--- src/rtl/c_rst_seq_pkg.sv ---
// Shared state codes and default timing constants for the reset sequencer,
// also used by the supervisor and top-level models.
package c_rst_seq_pkg;

  localparam logic [2:0] ST_HOLD    = 3'd0;
  localparam logic [2:0] ST_WAIT_PG = 3'd1;
  localparam logic [2:0] ST_SEQ     = 3'd2;
  localparam logic [2:0] ST_RUN     = 3'd3;
  localparam logic [2:0] ST_FAULT   = 3'd4;

  localparam int DEF_N_STG  = 3;
  localparam int DEF_T_HOLD = 50;
  localparam int DEF_T_PG   = 1000;
  localparam int DEF_T_STG  = 100;
  localparam int DEF_T_DB   = 20;

  function automatic int max4(input int a, input int b, input int c, input int d);
    int m;
    m = a;
    if (b > m) m = b;
    if (c > m) m = c;
    if (d > m) m = d;
    return m;
  endfunction

endpackage

--- src/rtl/c_sync2.sv ---
// Two-flop synchronizer with asynchronous active-low reset to RST_VAL.
module c_sync2 #(
  parameter logic RST_VAL = 1'b0
) (
  input  logic clk,
  input  logic rst_n,
  input  logic d,
  output logic q
);

  logic meta;

  always_ff @(posedge clk or negedge rst_n) begin
    if (!rst_n) begin
      meta <= RST_VAL;
      q    <= RST_VAL;
    end else begin
      meta <= d;
      q    <= meta;
    end
  end

endmodule

--- src/rtl/c_rst_seq.sv ---
// Reset sequencer: holds all domain resets, waits for power-good, then
// releases N_STG resets in order with fixed spacing; ready in RUN, fault on pg timeout.
module c_rst_seq
  import c_rst_seq_pkg::*;
#(
  parameter int N_STG  = DEF_N_STG,
  parameter int T_HOLD = DEF_T_HOLD,
  parameter int T_PG   = DEF_T_PG,
  parameter int T_STG  = DEF_T_STG,
  parameter int T_DB   = DEF_T_DB
) (
  input  logic             clk,
  input  logic             rst_n,
  input  logic             pb_n,
  input  logic             pg,
  output logic [N_STG-1:0] rst_out_n,
  output logic             ready,
  output logic             fault
);

  localparam int CW = $clog2(max4(T_HOLD, T_PG, T_STG, T_DB)) + 1;
  localparam logic [CW-1:0] HOLD_LAST = CW'(T_HOLD - 1);
  localparam logic [CW-1:0] PG_LAST   = CW'(T_PG - 1);
  localparam logic [CW-1:0] STG_LAST  = CW'(T_STG - 1);
  localparam logic [CW-1:0] DB_LAST   = CW'(T_DB - 1);

  logic          rst_i_n;
  logic          pb_s;
  logic          pg_s;
  logic          press;
  logic          cause;
  logic [CW-1:0] db_cnt;
  logic [CW-1:0] cnt;
  logic [2:0]    state;

  // Assert asynchronously with rst_n, release two clocks later.
  c_sync2 #(.RST_VAL(1'b0)) u_rst_sync (
    .clk   (clk),
    .rst_n (rst_n),
    .d     (1'b1),
    .q     (rst_i_n)
  );

  c_sync2 #(.RST_VAL(1'b1)) u_pb_sync (
    .clk   (clk),
    .rst_n (rst_n),
    .d     (pb_n),
    .q     (pb_s)
  );

  c_sync2 #(.RST_VAL(1'b0)) u_pg_sync (
    .clk   (clk),
    .rst_n (rst_n),
    .d     (pg),
    .q     (pg_s)
  );

  always_ff @(posedge clk or negedge rst_i_n) begin
    if (!rst_i_n) begin
      db_cnt <= '0;
      press  <= 1'b0;
    end else if (pb_s) begin
      db_cnt <= '0;
      press  <= 1'b0;
    end else if (db_cnt == DB_LAST) begin
      press  <= 1'b1;
    end else begin
      db_cnt <= db_cnt + CW'(1);
    end
  end

  assign cause = press | ~pg_s;

  // rst_out_n is a thermometer code: each stage release shifts in a 1,
  // so the MSB doubles as the "last stage released" flag.
  always_ff @(posedge clk or negedge rst_i_n) begin
    if (!rst_i_n) begin
      state     <= ST_HOLD;
      cnt       <= '0;
      rst_out_n <= '0;
      ready     <= 1'b0;
      fault     <= 1'b0;
    end else begin
      case (state)
        ST_HOLD: begin
          if (press) begin
            cnt <= '0;
          end else if (cnt == HOLD_LAST) begin
            state <= ST_WAIT_PG;
            cnt   <= '0;
          end else begin
            cnt <= cnt + CW'(1);
          end
        end
        ST_WAIT_PG: begin
          if (press) begin
            state <= ST_HOLD;
            cnt   <= '0;
          end else if (pg_s) begin
            state     <= ST_SEQ;
            cnt       <= '0;
            rst_out_n <= N_STG'(1);
          end else if (cnt == PG_LAST) begin
            state <= ST_FAULT;
            cnt   <= '0;
            fault <= 1'b1;
          end else begin
            cnt <= cnt + CW'(1);
          end
        end
        ST_SEQ: begin
          if (cause) begin
            state     <= ST_HOLD;
            cnt       <= '0;
            rst_out_n <= '0;
          end else if (cnt == STG_LAST) begin
            cnt <= '0;
            if (rst_out_n[N_STG-1]) begin
              state <= ST_RUN;
              ready <= 1'b1;
            end else begin
              rst_out_n <= (rst_out_n << 1) | N_STG'(1);
            end
          end else begin
            cnt <= cnt + CW'(1);
          end
        end
        ST_RUN: begin
          if (cause) begin
            state     <= ST_HOLD;
            cnt       <= '0;
            rst_out_n <= '0;
            ready     <= 1'b0;
          end
        end
        ST_FAULT: begin
          if (press) begin
            state <= ST_HOLD;
            cnt   <= '0;
            fault <= 1'b0;
          end
        end
        default: begin
          state     <= ST_HOLD;
          cnt       <= '0;
          rst_out_n <= '0;
          ready     <= 1'b0;
          fault     <= 1'b0;
        end
      endcase
    end
  end

endmodule

--- config.mk ---
export PLATFORM = ihp-sg13g2
export DESIGN_NAME = c_rst_seq
export DESIGN_NICKNAME = d
export VERILOG_FILES = /design/src/rtl/c_rst_seq_pkg.sv /design/src/rtl/c_sync2.sv /design/src/rtl/c_rst_seq.sv
export SDC_FILE = /design/constraint.sdc
export NUM_CORES = 1
export LEC_CHECK = 0
export ABC_CLOCK_PERIOD_IN_PS = 1500
export BUFFER_PORTS_ARGS = -buffer_cell sg13g2_buf_2
export CAP_MARGIN = 20
export CORE_ASPECT_RATIO = 1.75
export CORE_MARGIN = 22
export CORE_UTILIZATION = 45
export CTS_BUF_LIST = sg13g2_buf_4 sg13g2_buf_8 sg13g2_buf_16
export DETAILED_ROUTE_END_ITERATION = 10
export PLACE_DENSITY_LB_ADDON = 0.2
export SYNTH_ARGS = -nofsm -noshare
export SYNTH_HDL_FRONTEND = slang
export SYNTH_SLANG_ARGS = --single-unit
--- constraint.sdc ---
create_clock -name clk -period 1.5 [get_ports clk]
set_clock_uncertainty 0.15 [all_clocks]
set_input_delay 0.075 -clock clk [delete_from_list [all_inputs] [get_ports clk]]
set_output_delay 0.075 -clock clk [all_outputs]
set_load 0.03 [all_outputs]
==> flow_summary.ini, run 1 <==
[power_and_ir_drop]
power.density_cell_area_nw_per_um2 = 673.9
total_leakage_power_uw = 0.2367
comb_power_share_pct = 23.6
net_sw_power_uw = 643.4
cell_internal_pwr_uw = 1973
total_power_uw = 2617
power.share.switching_pct = 24.59
worst_vdd_ir_uv = 5126
part_of_the_total_power_dissipated_in_sequential_elements_pct = 59.5
clockPowerShare_pct = 16.9

[routing]
route.detailed.vias_per_inst = 6.295
ant_nets_after_route = 0
dr.first_iter.drc_count = 72
drc = 0
route.detailed.wl_per_inst_um = 22.86
drtPass1Iterations = 4
wirelength_um = 5738
detailroute.via_count = 1580

[synth]
synth_top_cell_area_share_pct = 52.17
yosys.area_share.simple_pct = 26.48
synthXorXnorAreaFrac_pct = 4.178
synth_mux_area_share_pct = 1.567
distinct_cell_type_count_after_synthesis = 33
synthFlopType = sg13g2_dfrbpq_1
synth_top_area_cell = sg13g2_dfrbpq_1
syn_nets = 212
synth_compound_gate_area_share_pct = 11.90
synth_sequential_area_ratio_pct = 52.17
yosysWarningCount = 1
netlist_instances = 208
post_synthesis_instance_area_um2 = 3475
postSynthRegisterBits = 37
largest_family_of_logic_cells_by_synthesized_area = simple AND/OR/NAND/NOR gates
synthesis.area_per_instance_um2 = 16.70
synth.area.top_cells = sg13g2_dfrbpq_1, sg13g2_nor2_1, sg13g2_o21ai_1

[timing]
tightestPinTransition_ns = 0.2511
maxClockFrequency_mhz = 699.6
slew_violations = 0
min_period_ns = 1.429
max_slew_headroom_pct = 89.98
setup-tns-final_ns = 0
rsz0062_at_grt = no
final_hold_violations = 0
fanout_violations = 0
post_route_clock_period_utilization_pct = 95.30
number_of_endpoints_failing_setup_at_the_final_stage = 0

[setup_path]
r2r_setup_slack_ns = 0.07
critPathSlowestCell = sg13g2_or4_1
setup.worst_path.start_class = register
worst_r2r_endpoint = rst_out_n[1]
slowest_delay_ns = 0.23
cp.required_ns = 1.46
timing.rr.start = cnt[7]
path_class = register to register
timing.critical_path.mode_cell = sg13g2_or4_1
timing.critical_path.cells = or4_1, or4_1, a221oi_1, and4_1, a21o_1
max_fanout_on_critical_path = 5
end_kind = register
worstPathArrival_ns = 1.39
r2r.worst_path.cells = 5

[min_path]
hold_path.class = register to register
hold_depth = 0
worst_hold_path.endpoint = u_pb_sync.q
hold_path_startpoint = u_pb_sync.meta

[clocking]
worstSkewPairLatency_ns = 0.22
max-clock-path-buffers = 2
cts.clk_slew.worst_paths_ns = 0.04
tritoncts = done
cts.root.buffer_cell = sg13g2_buf_4
cts-buffers-inserted = 9
cts_htree_levels = 3
clock-sinks = 37

[grt]
largest_net_degree_at_the_start_of_global_routing = 9
grt_antenna_before_repair = 0
gr-total-overflow = 0
wire_length_of_the_first_global_routing_pass_um = 9280
grtUsageTotal_pct = 4.823
grt_pass1_vias = 1513

[die]
floorplan.rows = 30
tap_cells = 0
core-area_um2 = 7512
io_pins = 9
dieHeight_um = 160.2
initial_util_pct = 46.26
dieArea_um2 = 17690
chipWidth_um = 110.4

[cells_and_area]
area_growth_syn_to_layout_pct = 11.75
post_route_cells_drive_above_1_share_pct = 10.76
nNetsFinal = 254
antenna-diode-count = 0

[placement]
number_of_buffer_cells_added_on_primary_ports = 8
detailed_place_hpwl_um = 4428
gpl.final_weighted_congestion = 0.4759

[status]
run_status = finished, final reports clean

[flow_run]
drv_cap = 0
==> sequential cells by signal (all words and copies together), names as in the netlist <==
register         flops
cnt                 11
db_cnt              11
fault                1
press                1
ready                1
rst_out_n            3
state                3
u_pb_sync.meta       1
u_pb_sync.q          1
u_pg_sync.meta       1
u_pg_sync.q          1
u_rst_sync.meta      1
u_rst_sync.q         1
==> critical path: cells and delay by family (launching register included) <==
family	cells	cell delay, ns
flops	1	0.21
simple gates	3	0.65
compound gates	2	0.30
==> placed cells by master (no fill, tap or decap), drive strengths merged, types with 4 or more instances in the layout <==
| cell | Yosys | final |
|---|---|---|
| or2 | 7 | 7 |
| a22oi | 8 | 8 |
| nor2 | 25 | 25 |
| inv | 14 | 17 |
| nand3 | 8 | 8 |
| buf | 4 | 41 |
| nand4 | 9 | 9 |
| or3 | 7 | 7 |
| nand2 | 10 | 10 |
| and2 | 7 | 7 |
| xor2 | 7 | 7 |
| o21ai | 18 | 18 |
| nor2b | 4 | 4 |
| nand2b | 5 | 5 |
| dfrbpq | 37 | 37 |
| a21oi | 12 | 12 |
==> layer usage <==
layer / track usage, % / routed length [um]
Metal2: 14.98 / 3547
Metal3: 5.570 / 2004
Metal4: 0 / 186
Metal5: 0 / 0
==> power by group through the flow <==
stage	clock [uW]	sequential, uW	combinational, uW
after floorplan	0	1600	358
after global placement	0	1570	594
after detailed placement	0	1570	590
after CTS	463	1560	599
after global routing	500	1570	684
final	443	1560	617
==> cell families (layout without fill, tap and decap cells) <==
kind of cell | after synthesis | in the layout
compound gates | 42 | 42
mux | 3 | 3
simple gates | 97 | 97
flops | 37 | 37
buf+inv | 18 | 61
other cells | 1 | 1
xor+xnor | 10 | 10
==> area by class of cell <==
| type | instances | area, um^2 |
|---|---|---|
| timing repair buffer | 35 | 299.4 |
| tie | 1 | 7.258 |
| fill | 453 | 3629 |
| inverter | 14 | 76.20 |
| clock inverter | 3 | 16.33 |
| clock buffer | 9 | 130.6 |
| sequential | 37 | 1813 |
| multi-input combinational | 152 | 1540 |
==> what timing repair did <==
action                     4_1_cts  5_1_grt
hold endpoints to repair         8        0
hold buffers                     3        0
setup endpoints to repair        0        7
resized for setup                0        2
setup buffers                    0        1
==> through the flow <==
step / util (%) / worst slack [ns] / cells / area (um^2) / hold slack [ns]
floorplan: - / 0.1285 / 208 / 3475 / -0.04277
global placement: 48.84 / 0.06854 / 235 / 3669 / 0.01587
detailed placement: 48.84 / 0.05314 / 235 / 3669 / 0.02544
CTS: 51.45 / 0.03341 / 250 / 3865 / 0.04807
global route: 51.69 / 0.009060 / 251 / 3883 / 0.05142
finish: 51.69 / 0.07052 / 251 / 3883 / 0.04680
==> how the worst max path moves through the flow <==
stage,from,endpoint,slack [ns]
after global routing,cnt[7],rst_out_n[2],0.009
after CTS,cnt[7],rst_out_n[1],0.03
after detailed placement,cnt[7],rst_out_n[1],0.05
after global placement,cnt[7],rst_out_n[1],0.07
final,cnt[7],rst_out_n[1],0.07
after floorplan,cnt[7],rst_out_n[1],0.13
==> synthesized netlist by cell type, types with 3 or more instances <==
cell             number
sg13g2_nand3_1        8
sg13g2_or2_1          4
sg13g2_xor2_1         7
sg13g2_inv_1         14
sg13g2_nand3b_1       3
sg13g2_xnor2_1        3
sg13g2_mux2_1         3
sg13g2_dfrbpq_1      37
sg13g2_or3_1          5
sg13g2_nor2_1        24
sg13g2_and3_1         3
sg13g2_nand2b_1       5
sg13g2_and2_1         7
sg13g2_nand4_1        9
sg13g2_nand2_1       10
sg13g2_a21oi_1       12
sg13g2_a22oi_1        8
sg13g2_nor2b_1        4
sg13g2_o21ai_1       18
sg13g2_nor3_1         3
sg13g2_or2_2          3
(Power assumes the default switching activity.)
==> run 2, diff against run 1 <==
Settings changed: ABC_CLOCK_PERIOD_IN_PS 1500 to 1400, CTS_BUF_LIST sg13g2_buf_4 sg13g2_buf_8 sg13g2_buf_16 to unset, GPL_ROUTABILITY_DRIVEN set to 0.
Clock period 1.5 ns to 1.4 ns, I/O delays scaled along.
==> flow_summary.ini, run 2 (synthesis results as in run 1) <==
[status]
run_status = complete, but fails checks
violations = negative setup slack

[timing]
min_period_ns = 1.450
fin_ws_ns = -0.04993
slew_violations = 0
final_hold_violations = 0
number_of_endpoints_failing_setup_at_the_final_stage = 5
maxClockFrequency_mhz = 689.7
post_route_clock_period_utilization_pct = 103.6
fanout_violations = 0
tightestPinTransition_ns = 0.2099
max_slew_headroom_pct = 91.63
rsz0062_at_grt = yes

[die]
chipWidth_um = 110.4
dieArea_um2 = 17690
dieHeight_um = 160.2
core-area_um2 = 7512
initial_util_pct = 46.26
floorplan.rows = 30
tap_cells = 0
io_pins = 9

[placement]
post-place-ws_ns = -0.04525
dpl.cell_count = 245
detailed_place_hpwl_um = 4654
number_of_buffer_cells_added_on_primary_ports = 8

[flow_run]
drv_cap = 0

[cells_and_area]
mostFrequentLayoutCell = sg13g2_buf_1
fillCellCount = 444
antenna-diode-count = 0
post_route_cells_drive_above_1_share_pct = 14.07
layout_common_cells = sg13g2_buf_1, sg13g2_dfrbpq_1, sg13g2_nor2_1
reg.largest.list = cnt: 11 flops, db_cnt: 11 flops
area_growth_syn_to_layout_pct = 16.76
fin_cells = 270
nNetsFinal = 273

[power_and_ir_drop]
part_of_the_total_power_dissipated_in_sequential_elements_pct = 57.7
clockPowerShare_pct = 16.7
power.share.switching_pct = 25.21
net_sw_power_uw = 727.7
total_leakage_power_uw = 0.2307
power.density_cell_area_nw_per_um2 = 711.5
worst_vdd_ir_uv = 6148
comb_power_share_pct = 25.6
cell_internal_pwr_uw = 2159

[grt]
gr-total-overflow = 0
largest_net_degree_at_the_start_of_global_routing = 9
grt_antenna_before_repair = 0
wire_length_of_the_first_global_routing_pass_um = 9813
grt_pass1_vias = 1597
grtUsageTotal_pct = 5.174

[min_path]
hold_path.class = register to register
hold_depth = 0

[clocking]
max-clock-path-buffers = 2
tritoncts = done
clock-sinks = 37
cts.root.buffer_cell = sg13g2_buf_4
worstSkewPairLatency_ns = 0.23
cts-buffers-inserted = 9
cts.clk_slew.worst_paths_ns = 0.04
cts_htree_levels = 3

[setup_path]
r2r_setup_slack_ns = -0.05
timing.critical_path.mode_cell = sg13g2_or4_1
timing.critical_path.max_delay_family = simple AND/OR/NAND/NOR gates
crit_cells = 7
worstPathArrival_ns = 1.41
timing.critical_path.cells = or4_1, or4_1, buf_1, a22oi_1, nand4_1, buf_2, mux2_1
slowest_delay_ns = 0.26
r2r.worst_path.cells = 7
cp.required_ns = 1.36
path_class = register to register
setup.worst_path.start_class = register
critPathSlowestCell = sg13g2_or4_1
crit_buf_inv = 2
end_kind = register
max_fanout_on_critical_path = 4

[routing]
detailroute.via_count = 1683
wirelength_um = 6151
drc = 0
route.detailed.wl_per_inst_um = 22.78
ant_nets_after_route = 0
drtPass1Iterations = 4
route.detailed.vias_per_inst = 6.233
dr.first_iter.drc_count = 77
[run 2: cell count changes in the layout (fill, tap and decap cells not counted), moves of 2 or more]
cell	before	now
sg13g2_buf_1	22	36
sg13g2_buf_2	10	14
sg13g2_a21oi_1	12	10
sg13g2_a21oi_2	0	2
sg13g2_dfrbpq_1	37	35
sg13g2_dfrbpq_2	0	2
[run 2: power by group through the flow]
stage          Combinational, uW  Sequential (uW)  Clock [uW]
3_3_place_gp                 676             1680           0
6_report                     738             1670         482
4_1_cts                      706             1660         496
5_1_grt                      817             1680         533
2_1_floorplan                384             1720           0
3_5_place_dp                 675             1680           0
[run 2: routing by layer]
metal	part of all wire, %	wire length (um)	track usage, %	vias to the layer above
Metal1	-	-	-	885
Metal2	64	3916	16.26	752
Metal3	32	1957	5.692	46
Metal4	4.5	276	0.1906	0
Metal5	0	0	0	-
[run 2: through the flow]
| step | instance area [um^2] | hold WS (ns) | TNS [ns] | power [uW] | utilization (%) |
|---|---|---|---|---|---|
| after floorplan | 3475 | -0.04777 | 0 | 2102 | - |
| after global placement | 3750 | 0.01122 | -0.002322 | 2352 | 49.93 |
| after detailed placement | 3750 | 0.01483 | -0.06726 | 2354 | 49.93 |
| after CTS | 3977 | 0.04470 | -0.03572 | 2864 | 52.95 |
| after global routing | 4057 | 0.04797 | -0.4651 | 3030 | 54.01 |
| final | 4057 | 0.04448 | -0.1311 | 2887 | 54.01 |
[run 2: cell type report]
cell class,count,area (um^2),share of cell area (%)
multi-input cells,152,1559,38.42
flip-flops and latches,37,1816,44.77
clock buffers,9,130.6,3.220
repair buffers,54,451.8,11.14
clock inverters,3,16.33,0.4025
inverters,14,76.20,1.878
tie cells,1,7.258,0.1789
[run 2: worst reg2reg max path: cells and delay by family (launching register included)]
family / cells / stage delay, ns
compound gates: 1 / 0.09
buf+inv: 2 / 0.21
flops: 1 / 0.18
mux: 1 / 0.13
simple gates: 3 / 0.59
[run 2: worst paths after layout]
kind                                      from      endpoint
worst min-delay path            u_pg_sync.meta   u_pg_sync.q
worst max-delay path                    cnt[7]      state[1]
worst min register to register  u_pg_sync.meta   u_pg_sync.q
min in group asynchronous         u_rst_sync.q  rst_out_n[2]
worst max register to register          cnt[7]      state[1]
max in group asynchronous         u_rst_sync.q        cnt[2]
[run 2: what timing repair did]
| item | in CTS | in global routing |
|---|---|---|
| pin swaps | 8 | 10 |
| endpoints found under the hold margin | 8 | 0 |
| gates resized for setup | 0 | 10 |
| setup endpoints to repair | 7 | 13 |
| hold buffers | 3 | 0 |
| setup buffers | 4 | 6 |
==> run 3, diff against run 2 <==
Settings changed: ABC_AREA set to 1.
==> flow_summary.ini, run 3 <==
[synth]
synth_top_area_cell = sg13g2_dfrbpq_1
post_synthesis_instance_area_um2 = 3495
postSynthRegisterBits = 37
synth_sequential_area_ratio_pct = 51.87
synth.top_cells.by_count = sg13g2_nand2_1, sg13g2_dfrbpq_1, sg13g2_inv_1
synthFlopType = sg13g2_dfrbpq_1
netlist_instances = 236
synth.area.top_cells = sg13g2_dfrbpq_1, sg13g2_nand2_1, sg13g2_nor2_1
synthMostInstantiatedCell = sg13g2_nand2_1
distinct_cell_type_count_after_synthesis = 26
synth_top_cell_area_share_pct = 51.87
synthesis.area_per_instance_um2 = 14.81
syn_nets = 240
yosysWarningCount = 1

[timing]
rsz0062_at_grt = no
number_of_endpoints_failing_setup_at_the_final_stage = 0
worst_hold_slack_ns = 0.04739
min_period_ns = 1.273
final_hold_violations = 0
tightestPinTransition_ns = 0.2404
maxClockFrequency_mhz = 785.7
post_route_clock_period_utilization_pct = 90.91
fin_ws_ns = 0.1273
max_slew_headroom_pct = 90.41
setup-tns-final_ns = 0
slew_violations = 0
fanout_violations = 0

[die]
tap_cells = 0
initial_util_pct = 46.52
chipWidth_um = 110.6
dieArea_um2 = 17760
floorplan.rows = 30
core-area_um2 = 7512
dieHeight_um = 160.6
io_pins = 9

[placement]
post-place-ws_ns = 0.02494
number_of_buffer_cells_added_on_primary_ports = 8
detailed_place_hpwl_um = 4768

[clocking]
cts.root.buffer_cell = sg13g2_buf_4
tritoncts = done
clock-sinks = 37
worstSkewPairLatency_ns = 0.23
max-clock-path-buffers = 2
cts_htree_levels = 3
cts-buffers-inserted = 9
cts.clk_slew.worst_paths_ns = 0.04

[min_path]
worst_hold_path.endpoint = u_pg_sync.q
hold_path.class = register to register
hold_path_startpoint = u_pg_sync.meta
hold_depth = 0

[routing]
ant_nets_after_route = 0
drtPass1Iterations = 6
dr.first_iter.drc_count = 66
wirelength_um = 6026
route.detailed.vias_per_inst = 5.842
route.detailed.wl_per_inst_um = 22.15
detailroute.via_count = 1589
drc = 0

[grt]
wire_length_of_the_first_global_routing_pass_um = 9475
grt_pass1_vias = 1524
gr-total-overflow = 0
grt_antenna_before_repair = 0
largest_net_degree_at_the_start_of_global_routing = 9
grtUsageTotal_pct = 5.034

[cells_and_area]
nNetsFinal = 275
reg.largest.list = cnt: 11 flops, db_cnt: 11 flops
layout_common_cells = sg13g2_nand2_1, sg13g2_dfrbpq_1, sg13g2_inv_1
mostFrequentLayoutCell = sg13g2_nand2_1
area_growth_syn_to_layout_pct = 10.44
antenna-diode-count = 0
post_route_cells_drive_above_1_share_pct = 14.34

[setup_path]
r2r.worst_path.cells = 8
r2r_setup_slack_ns = 0.13
worstPathArrival_ns = 1.23
end_kind = register
worst_r2r_endpoint = state[2]
timing.rr.start = cnt[7]
max_fanout_on_critical_path = 4
cp.required_ns = 1.36
setup.worst_path.start_class = register
path_class = register to register

[power_and_ir_drop]
power.density_cell_area_nw_per_um2 = 500.9
total_leakage_power_uw = 0.2402
worst_vdd_ir_uv = 3191

[status]
run_status = finished, final reports clean

[flow_run]
drv_cap = 0
[run 3: worst max-delay path by stage]
stage / endpoint / depth (start not counted) / from / slack, ns
2_1_floorplan: state[0] / 8 / state[0] / 0.27
3_3_place_gp: cnt[2] / 8 / u_pg_sync.q / 0.02
3_5_place_dp: rst_out_n[0] / 8 / state[1] / 0.02
4_1_cts: cnt[5] / 8 / state[1] / 0.02
5_1_grt: cnt[5] / 7 / state[0] / 0.007
6_report: state[2] / 8 / cnt[7] / 0.13
[run 3: kinds of logic (layout without fill, tap and decap cells)]
kind of cell	count (synthesis)	in the layout	synth area share (%)
AOI/OAI and AO/OA	27	27	7.060
DFF	37	37	51.87
and+or+nand+nor	130	130	32.30
buffers and inverters	36	72	6.490
xor gates and xnor gates	5	5	2.077
other	1	1	0.2077
[run 3: final cells by class]
type / instances / area (um^2)
tie cells: 1 / 7.258
clock inverters: 3 / 16.33
clock buffers: 9 / 130.6
fillers: 459 / 3652
inverters: 35 / 203.2
flip-flops and latches: 37 / 1813
multi-input cells: 162 / 1466
repair buffers: 25 / 223.2
[run 3: metal layers]
metal / vias up / global-route usage [%] / routed length, um
Metal1: 862 / - / -
Metal2: 691 / 15.62 / 3861
Metal3: 36 / 5.676 / 1910
Metal5: - / 0 / 0
Metal4: 0 / 0.1899 / 254
[run 3: per-stage QoR]
step / instance area [um^2] / power, uW / util, % / instances
after floorplan: 3495 / 1445 / - / 236
after global placement: 3638 / 1459 / 48.43 / 256
after detailed placement: 3638 / 1460 / 48.43 / 256
after CTS: 3834 / 1952 / 51.04 / 271
after global routing: 3859 / 1990 / 51.38 / 272
final: 3859 / 1933 / 51.38 / 272
[run 3: where the power goes]
part           switching (uW)  total [uW]  internal, uW
clock network             241         483           242
logic                    21.1        33.8          12.7
registers                9.00        1420          1410
total                     272        1930          1660
[run 3: worst max-delay path, stage by stage (launching register included)]
cell and delay (ns):
sg13g2_dfrbpq_1 0.24, sg13g2_nand2_1 0.10, sg13g2_nor2_1 0.09, sg13g2_nand3_1 0.16, sg13g2_nand2_2 0.09, sg13g2_nand2_2 0.07, sg13g2_nor2b_2 0.10, sg13g2_nand3_1 0.11
sg13g2_nand2_1 0.05
[run 3: timing repair]
item | 4_1_cts | 5_1_grt
gates resized for setup | 0 | 4
hold buffers | 3 | 0
setup buffers | 0 | 1
hold endpoints to repair | 8 | 0
setup endpoints to repair | 0 | 10
